==> config.mk <==
export PLATFORM = ihp-sg13g2
export DESIGN_NAME = clk_div_multi
export DESIGN_NICKNAME = d
export VERILOG_FILES = /design/src/rtl/clk_div_multi.sv
export SDC_FILE = /design/constraint.sdc
export NUM_CORES = 1
export LEC_CHECK = 0
export BUFFER_PORTS_ARGS = -buffer_cell sg13g2_buf_2
export CORE_ASPECT_RATIO = 2
export CORE_MARGIN = 20
export CORE_UTILIZATION = 45
export DETAILED_ROUTE_END_ITERATION = 12
export PLACE_DENSITY = 0.61
export SKIP_CTS_REPAIR_TIMING = 1
export SLEW_MARGIN = 0
export SYNTH_ARGS = -nofsm -noshare
export SYNTH_HDL_FRONTEND = slang
export SYNTH_SLANG_ARGS = --single-unit
export TNS_END_PERCENT = 20
==> constraint.sdc <==
create_clock -name clk -period 1.4 [get_ports clk]
set_input_delay 0.14 -clock clk [delete_from_list [all_inputs] [get_ports clk]]
set_output_delay 0.14 -clock clk [all_outputs]
set_load 0.02 [all_outputs]
==> src/rtl/clk_div_multi.sv <==
// Multi-channel programmable clock divider with per-channel halt; optional single-step via DIV_STEP_EN.
// Latency: div_clk toggles on the edge where count reaches the divisor; tick is registered alongside the rising toggle.
// Backpressure: none; halt parks a channel high, and divisor writes wait in a shadow until the next toggle.
module clk_div_multi #(
    parameter int NUM_CH  = 2,
    parameter int CNT_W   = 16,
    parameter int DEF_DIV = 2500
) (
    input  logic              clk,
    input  logic              reset,
    input  logic              wr_en,
    input  logic [2:0]        wr_ch,
    input  logic [CNT_W-1:0]  wr_div,
    input  logic [NUM_CH-1:0] halt,
    input  logic [NUM_CH-1:0] step,
    output logic [NUM_CH-1:0] div_clk,
    output logic [NUM_CH-1:0] tick,
    output logic [NUM_CH-1:0] halted
);

    localparam logic [CNT_W-1:0] DEF = CNT_W'(DEF_DIV);

`ifndef DIV_STEP_EN
    logic unused_step;
    assign unused_step = &{1'b0, step};
`endif

    for (genvar g = 0; g < NUM_CH; g++) begin : g_ch
        logic [CNT_W-1:0] cnt;
        logic [CNT_W-1:0] act;
        logic [CNT_W-1:0] shd;
        logic             dclk;
        logic             tck;
        logic             frozen;
        logic             hit;
        logic             wr_hit;

        // Channels at or above NUM_CH never match, so out-of-range writes drop.
        assign wr_hit = wr_en && (wr_ch == 3'(g));
        assign hit    = (cnt == act);

`ifdef DIV_STEP_EN
        logic grant;

        assign frozen = halt[g] && dclk && !grant;

        // A grant lasts until the rising toggle that completes the stepped period.
        always_ff @(posedge clk or negedge reset) begin
            if (!reset) begin
                grant <= 1'b0;
            end else if (frozen && step[g]) begin
                grant <= 1'b1;
            end else if (grant && hit && !dclk) begin
                grant <= 1'b0;
            end
        end
`else
        assign frozen = halt[g] && dclk;
`endif

        always_ff @(posedge clk or negedge reset) begin
            if (!reset) begin
                cnt  <= '0;
                act  <= DEF;
                shd  <= DEF;
                dclk <= 1'b1;
                tck  <= 1'b0;
            end else begin
                tck <= 1'b0;
                if (wr_hit) begin
                    shd <= wr_div;
                end
                if (!frozen) begin
                    if (hit) begin
                        cnt  <= '0;
                        dclk <= ~dclk;
                        act  <= shd;
                        tck  <= ~dclk;
                    end else begin
                        cnt <= cnt + 1'b1;
                    end
                end
            end
        end

        assign div_clk[g] = dclk;
        assign tick[g]    = tck;
        assign halted[g]  = frozen;
    end

endmodule

# Yosys cells after proc, flatten, opt, wreduce, memory -nomap -nowiden
# Index checks and enable logic that the tools add are counted.
# classes
addsub	2
n_eq_ne	3
mux	6
bitwise	4
n_reduce_logical	7
# op_table
cell	count
16-bit by 1-bit adder with 16-bit output (second input constant)	2
16-bit equality test	2
16-bit two-way mux	2
1-bit logical AND	4
1-bit two-way mux	4
1-bit inverter	4
2-bit AND reduction	2
3-bit by 1-bit equality test with 1-bit output (second input constant)	1
3-bit zero test	1
# word_totals
register_bits	100
out_inout_bits	6

# Longest topological paths before layout
# Gate-level depths: netlist (run 1).
# logic_depth
word_depth	3
ltp_mapped	7
mapped_depth_nobuf	7

# Least setup slack after synthesis (run 1)
# OpenSTA, ideal clock, no wires.
# synth_path
path_kind	reg2reg
start	reg g_ch[0].cnt[9]
end	reg g_ch[0].act[6]
setup_ps	122
t_arrival_ps	1115
slack_ps	163
stages_incl_launch_ff	8
cell_sequence	dfrbpq_1 xor2_1 nor4_1 nand4_1 nor2_2 buf_8 buf_16 mux2_1
# synth_via
elab_chain_cells	2
# synth_lines
element	line_no	text
start: declaration	29	logic [CNT_W-1:0] cnt;
start signal: assignment	80	cnt <= cnt + 1'b1;
16-bit equality test	40	assign hit = (cnt == act);
2-bit AND reduction (no line)	--	
end signal: assignment	64	act <= DEF;
end signal: assignment	77	act <= shd;
end: declaration	30	logic [CNT_W-1:0] act;
# Every way passes these cells.
# A chain may end at the register's enable or synchronous reset.

# Final worst setup path (run 1)
# layout_path
start	reg g_ch[0].cnt[7]
end	reg g_ch[0].act[13]
# Same word-level chain as after synthesis.

==> summary.md, run 1 <==
| Metric | Value |
|---|---|
| CTS tree | `done` |
| Buf/Inv on CP | `2` |
| CP max-delay cell | `nand4_1` |
| Worst EP arrival | `1.54 ns` |
| Mux share of post-synthesis cell area | `11.90%` |
| Simple-gate share of the synthesized area | `13.33%` |
| Syn_nets | `406` |
| Hold path depth | `2` |
| Max Clock Freq | `736.4 MHz` |
| Critical path peak fanout | `7` |
| N_diodes | `0` |
| Critical Path Sink Type | `register` |
| CTS sink count | `100` |
| Pins Over Slew Limit | `0` |
| Failing checks | `fanout limit` |
| Max_cap viols | `0` |
| Die W | `136.4 um` |
| Pin count of the biggest net entering global routing | `17` |
| Grt total ovfl | `0` |
| Clock power share | `35.6%` |
| GP Congestion | `0.4928` |
| TritonCTS Buffers | `17` |
| R2R cell count | `7` |
| Hold/Removal Path Class | `in2reg` |
| Clock Path Buffers | `2` |
| Initial antenna violation count | `0` |
| Most frequent cells in the layout | `97 x dfrbpq_1, 58 x buf_1, 46 x mux2_1, 41 x buf_2, 39 x xor2_1` |
| Required time of the critical path | `1.58 ns` |
| Root Driver | `buf_8` |
| Largest family of logic cells by synthesized area | `simple AND/OR/NAND/NOR gates` |
| Seq cells post-synth | `100` |
| PwrDens | `720.9 mW/mm2` |
| Mean post-synth cell area | `21.99 um2` |
| Area Growth Syn to Fin | `20.21%` |
| CP cell instances | `xnor2_1 > nor4_2 > nand4_1 > nor2_2 > buf_8 > buf_1 > mux2_2` |
| Ranking of synthesized cells by area | `dfrbpq_1 59%, mux2_1 10%, xor2_1 6.8%` |
| Hold Slack | `0.04448 ns` |
| Antenna Nets Post-Route | `0` |
| Critical path class | `reg2reg` |
| Filler Cell Count | `969` |
| Seq. cell area | `0.004904 mm2` |
| Share of cells above drive strength 1 | `18.00%` |
| Register share of total power | `59.0%` |
| Final Hold Fails | `0` |
| Fin crit period | `1.358 ns` |
| Maximum vdd ir drop | `5.515 mV` |
| Synth unique cells | `30` |
| Via-to-Cell Ratio | `6.150` |
| Global-route wire length before repair | `20.66 mm` |
| DP Area | `0.009036 mm2` |
| Starting DRT DRC Count | `154` |
| Core Util, Final | `55.37%` |
| R2R Path End | `g_ch[0].act[13]` |
| H-tree Lvls | `4` |
| Reg-to-reg slack, setup | `0.04 ns` |
| Tot GR Track Use | `6.090%` |
| Tcrit/Tclk final | `96.99%` |
| Sw Ratio | `15.68%` |
| Max-slew headroom | `90.58%` |
| Port bufs | `29` |
| DR pass1 iterations | `4` |
| Well Taps | `0` |
| RR Startpoint | `g_ch[0].cnt[7]` |
| Yosys top cell area share | `58.62%` |
| Initial Util | `46.06%` |
| Xor/xnor share of the synthesized area | `9.726%` |
| Layout Nets | `516` |
| Comb pwr share | `5.4%` |
| Hold endpoint | `g_ch[0].shd[0]` |
| Final std cells w/o fill | `500` |
| Clock skew | `0.005680 ns` |
| Commonest non-fill, non-tap cell in the layout | `dfrbpq_1` |
| PnR Total Power | `7242 uW` |
| Vias in the first global route | `3,062` |
| Final setup vio count | `0` |
| Row count | `50` |
| Worst-Skew Late Latency | `0.30 ns` |
| RSZ-0062 raised after global routing | `true` |
| Clk slew on worst S/H paths | `0.03 ns` |
| Hold Path Origin | `wr_div[0]` |
| Die area | `0.03173 mm2` |
| Pleak | `0.5747 uW` |
| DR WL/cell | `27.05 um` |
| IO Count | `32` |
| Hpwl dp | `10.38 mm` |
| Internal power | `6106 uW` |
| Core area | `0.01814 mm2` |
| Mapped Area | `0.008357 mm2` |
| Max-fanout violation count | `1` |
| Placed Cells | `459` |
| Sequential share of the synthesized area | `58.62%` |
| Post-synthesis compound-gate area fraction | `2.736%` |
| CP startpoint kind | `register` |
| DR vias | `3,075` |
| DRC violations left | `0` |
| Psw | `1136 uW` |
| Post-route cell area | `0.01005 mm2` |
| Slowest cell delay on critical path | `0.23 ns` |
| Yosys warns | `1` |
| Area taken by multi-input logic gates | `0.003164 mm2` |
| Synth Instances | `380` |
| Die Height | `232.7 um` |
| Outcome | `finished, violations left` |
| Top Family by Delay on Critical Path | `simple AND/OR/NAND/NOR gates` |
| Worst Tran Pin Value | `0.2361 ns` |
| Area leader, netlist | `dfrbpq_1` |
| Routed wire length | `13.53 mm` |
-- cells by family after synthesis --
logic type / count (synthesis)
AOI/OAI and AO/OA: 24
xor gates and xnor gates: 56
buffers and inverters: 30
DFF: 100
muxes: 54
and+or+nand+nor: 116
-- metal layers --
layer   up-vias  routed length [um]  GRT usage (%)
Metal5        -                   0              0
Metal4        0                 313              0
Metal1     1625                   -              -
Metal3       54                4829          7.706
Metal2     1396                8382          17.63
-- flip-flops by register name, summed over array words and instances, names as in the netlist --
| name | flops |
|---|---|
| g_ch.tck | 2 |
| g_ch.cnt | 32 |
| g_ch.shd | 32 |
| g_ch.dclk | 2 |
| g_ch.act | 32 |
-- synthesized netlist by cell type, drive strengths merged --
| cell type | number |
|---|---|
| or4 | 1 |
| buf | 20 |
| nor2b | 1 |
| and3 | 3 |
| or3 | 1 |
| and4 | 4 |
| nand4 | 12 |
| and2 | 6 |
| nand3 | 13 |
| a21o | 3 |
| mux2 | 54 |
| nor4 | 17 |
| a21oi | 2 |
| nor2 | 27 |
| xor2 | 39 |
| nor3 | 6 |
| nand2b | 3 |
| inv | 10 |
| o21ai | 19 |
| dfrbpq | 100 |
| nand2 | 22 |
| xnor2 | 17 |
-- through the flow --
| stage | setup TNS, ns | setup slack, ns |
|---|---|---|
| 2_1_floorplan | 0 | 0.1631 |
| 3_5_place_dp | 0 | 0.02820 |
| 3_3_place_gp | 0 | 0.05321 |
| 5_1_grt | -0.3226 | -0.03777 |
| 4_1_cts | 0 | 0.01443 |
| 6_report | 0 | 0.04208 |
-- power by group through the flow --
| stage | clock network [uW] | registers (uW) | logic, uW |
|---|---|---|---|
| CTS | 2620 | 4270 | 385 |
| finish | 2580 | 4270 | 391 |
| floorplan | 0 | 4290 | 205 |
| detailed placement | 0 | 4300 | 381 |
| global route | 2730 | 4290 | 435 |
| global placement | 0 | 4300 | 370 |
-- worst reg2reg max path: stages (launching register included) --
cell      delay [ns]
dfrbpq_1        0.21
xnor2_1         0.12
nor4_2          0.22
nand4_1         0.23
nor2_2          0.11
buf_8           0.11
buf_1           0.08
mux2_2          0.17
-- worst max-delay path by stage --
| stage | start | to | slack (ns) | cells past startpoint |
|---|---|---|---|---|
| 5_1_grt | g_ch[0].act[3] | g_ch[0].act[13] | -0.04 | 7 |
| 6_report | g_ch[0].cnt[7] | g_ch[0].act[13] | 0.04 | 7 |
| 3_3_place_gp | g_ch[0].act[3] | g_ch[0].act[1] | 0.05 | 7 |
| 3_5_place_dp | g_ch[1].cnt[8] | g_ch[1].act[0] | 0.03 | 7 |
| 4_1_cts | g_ch[1].act[8] | g_ch[1].act[1] | 0.01 | 7 |
| 2_1_floorplan | g_ch[0].cnt[9] | g_ch[0].act[6] | 0.16 | 7 |
-- layout make-up --
type                            instances  area share [%]
Clock buffer                           17           7.459
Clock inverter                         12          0.6502
Inverter                               10          0.5779
Multi-Input combinational cell        250           31.50
Sequential cell                       100           48.82
Timing Repair Buffer                  111           11.00
Power figures use the tool's default switching activity.
==> run 2: changes to the inputs <==
--- a/config.mk
+++ b/config.mk
@@ -10,7 +10,7 @@
 export CORE_MARGIN = 20
 export CORE_UTILIZATION = 45
 export DETAILED_ROUTE_END_ITERATION = 12
-export PLACE_DENSITY = 0.61
+export PLACE_DENSITY = 0.63
 export SKIP_CTS_REPAIR_TIMING = 1
 export SLEW_MARGIN = 0
 export SYNTH_ARGS = -nofsm -noshare
==> summary.md, run 2 (synthesis results as in run 1) <==
| Metric | Value |
|---|---|
| CTS tree | `done` |
| Global-route wire length before repair | `20.78 mm (+0.60%)` |
| IO Count | `32 (unchanged)` |
| Via-to-Cell Ratio | `6.198 (+0.77%)` |
| Hold/Removal Path Class | `in2reg` |
| DR vias | `3,043 (-1.0%)` |
| Starting DRT DRC Count | `172 (+12%)` |
| Critical path peak fanout | `8 (+1)` |
| DR WL/cell | `27.20 um (+0.54%)` |
| Filler Cell Count | `943 (-2.7%)` |
| Pin count of the biggest net entering global routing | `17 (unchanged)` |
| Final setup vio count | `0 (unchanged)` |
| Comb pwr share | `5.3% (about the same)` |
| Clock Path Buffers | `2 (unchanged)` |
| Area taken by multi-input logic gates | `0.003186 mm2 (+0.69%)` |
| Pins Over Slew Limit | `0 (unchanged)` |
| Buf/Inv on CP | `3 (+1)` |
| CP startpoint kind | `register` |
| Max-slew headroom | `90.08% (-0.50 points)` |
| Clock skew | `0.003898 ns (-0.001782 ns)` |
| Die W | `136.4 um (unchanged)` |
| Top Family by Delay on Critical Path | `simple AND/OR/NAND/NOR gates` |
| CTS sink count | `100 (unchanged)` |
| Antenna Nets Post-Route | `0 (unchanged)` |
| Worst setup margin | `0.01226 ns (-0.02982 ns)` |
| GR peak layer | `Metal2` |
| Clock power share | `35.6% (about the same)` |
| Initial Util | `46.06% (unchanged)` |
| Critical Path Sink Type | `register` |
| Global Route Metal2 Usage | `17.30% (-0.33 points)` |
| N_diodes | `0 (unchanged)` |
| Commonest non-fill, non-tap cell in the layout | `dfrbpq_1` |
| GP Congestion | `0.4820 (-2.2%)` |
| Hpwl dp | `10.37 mm (about the same)` |
| CP max-delay cell | `nor4_2` |
| Maximum vdd ir drop | `3.755 mV (-32%)` |
| Wl on Metal2 | `8.121 mm (-3.1%)` |
| Worst EP arrival | `1.56 ns (+0.02 ns)` |
| Max_cap viols | `0 (unchanged)` |
| Psw | `1129 uW (-0.60%)` |
| Vias in the first global route | `3,065 (+0.098%)` |
| Clk slew on worst S/H paths | `0.03 ns (about the same)` |
| PwrDens | `725.2 mW/mm2 (+0.60%)` |
| DR pass1 iterations | `4 (unchanged)` |
| Share of cells above drive strength 1 | `18.74% (+0.74 points)` |
| Core area | `0.01814 mm2 (unchanged)` |
| GR Util Metal3 | `8.189% (+0.48 points)` |
| Fin crit period | `1.388 ns (+0.02982 ns)` |
| Most frequent cells in the layout | `99 x dfrbpq_1, 47 x buf_1, 46 x mux2_1, 42 x buf_2, 39 x xor2_1` |
| Final Hold Fails | `0 (unchanged)` |
| TritonCTS Buffers | `17 (unchanged)` |
| CP cell instances | `xor2_1 > nor4_2 > buf_2 > nand4_1 > nor2_2 > buf_8 > buf_16 > mux2_1` |
| Seq. cell area | `0.004901 mm2 (about the same)` |
| DRC violations left | `0 (unchanged)` |
| Slowest cell delay on critical path | `0.20 ns (-0.03 ns)` |
| Well Taps | `0 (unchanged)` |
| Port bufs | `29 (unchanged)` |
| Worst slack, placed | `-0.1279 ns (-0.1561 ns)` |
| Worst-Skew Late Latency | `0.30 ns (about the same)` |
| Sw Ratio | `15.61% (-0.074 points)` |
| Row count | `50 (unchanged)` |
| Failing checks | `fanout limit` |
| Tot GR Track Use | `6.151% (+0.061 points)` |
| Top Registers | `g_ch.act x32, g_ch.cnt x32, g_ch.shd x32` |
| Area Growth Syn to Fin | `19.34%` |
| Register share of total power | `59.1% (about the same)` |
| Pleak | `0.5860 uW (+2.0%)` |
| Layout Nets | `507 (-1.7%)` |
| Die area | `0.03173 mm2 (unchanged)` |
| Max-fanout violation count | `1 (unchanged)` |
| H-tree Lvls | `4 (unchanged)` |
| RSZ-0062 raised after global routing | `true` |
| Root Driver | `buf_8` |
| GR Util Metal4 | `0% (unchanged)` |
| Grt total ovfl | `0 (unchanged)` |
| Internal power | `6104 uW (about the same)` |
| Critical path class | `reg2reg` |
| Routed wire length | `13.35 mm (-1.3%)` |
| Initial antenna violation count | `0 (unchanged)` |
| Post-Route Setup TNS | `0 ns (unchanged)` |
| Die Height | `232.7 um (unchanged)` |
| Metal4 routed WL | `294 um (-6.1%)` |
| Outcome | `finished, violations left` |
| Max Clock Freq | `720.6 MHz (-2.1%)` |
| Worst Tran Pin Value | `0.2487 ns (+0.01257 ns)` |
| Tcrit/Tclk final | `99.12% (+2.1 points)` |
| Required time of the critical path | `1.57 ns (about the same)` |
| Routed wl Metal3 | `4.938 mm (+2.3%)` |
-- run 2: cell types whose count changed in the layout (fill, tap and decap cells not counted) --
cell / before / now
buf_2: 41 / 42
nor4_2: 4 / 6
buf_16: 19 / 17
buf_8: 5 / 8
buf_1: 58 / 47
dfrbpq_1: 97 / 99
nor4_1: 13 / 11
dfrbpq_2: 3 / 1
-- run 2: power by group through the flow --
stage | logic, uW | clock network (uW) | registers, uW
floorplan | 205 | 0 | 4290
global placement | 358 | 0 | 4310
detailed placement | 370 | 0 | 4310
CTS | 373 | 2620 | 4280
global route | 421 | 2730 | 4300
finish | 380 | 2580 | 4280
-- run 2: per-layer routing --
metal,share of wire [%],up-vias
Metal5,0,-
Metal1,-,1612
Metal3,37,49
Metal4,2.2,0
Metal2,61,1382
-- run 2: final cells by class --
| class | count | share of cell area (%) |
|---|---|---|
| Clock inverter | 12 | 0.6549 |
| Timing Repair Buffer | 102 | 10.17 |
| Clock buffer | 17 | 7.513 |
| Sequential cell | 100 | 49.14 |
| Inverter | 10 | 0.5821 |
| Multi-Input combinational cell | 250 | 31.94 |
-- run 2: worst reg2reg max path, stage delays in order, from the launching register on --
cell	delay, ns
dfrbpq_2	0.19
xor2_1	0.12
nor4_2	0.20
buf_2	0.13
nand4_1	0.16
nor2_2	0.13
buf_8	0.11
buf_16	0.08
mux2_1	0.15
-- run 2: path summary, 6_finish.rpt --
kind                                       from              end  slack (ns)  depth (start not counted)
min in group asynchronous                 reset  g_ch[1].shd[10]        0.10                          1
worst max register to register  g_ch[1].cnt[15]   g_ch[1].act[7]        0.01                          8
worst min register to register   g_ch[0].shd[2]   g_ch[0].shd[2]        0.28                          2
worst min-delay path                  wr_div[0]   g_ch[0].shd[0]        0.04                          2
worst max-delay path            g_ch[1].cnt[15]   g_ch[1].act[7]        0.01                          8
max in group asynchronous                 reset   g_ch[0].cnt[0]        0.81                          3
-- run 2: per-stage QoR --
step           power [uW]  std cells  area [um2]  hold WS (ns)  util (%)
2_1_floorplan        4500        380        8357        0.2213         -
3_3_place_gp         4667        455        8970        0.2737     49.44
3_5_place_dp         4684        455        8970        0.2783     49.44
4_1_cts              7278        484        9785      -0.01967     53.93
5_1_grt              7452        491        9974       0.01126     54.97
6_report             7233        491        9974       0.04226     54.97
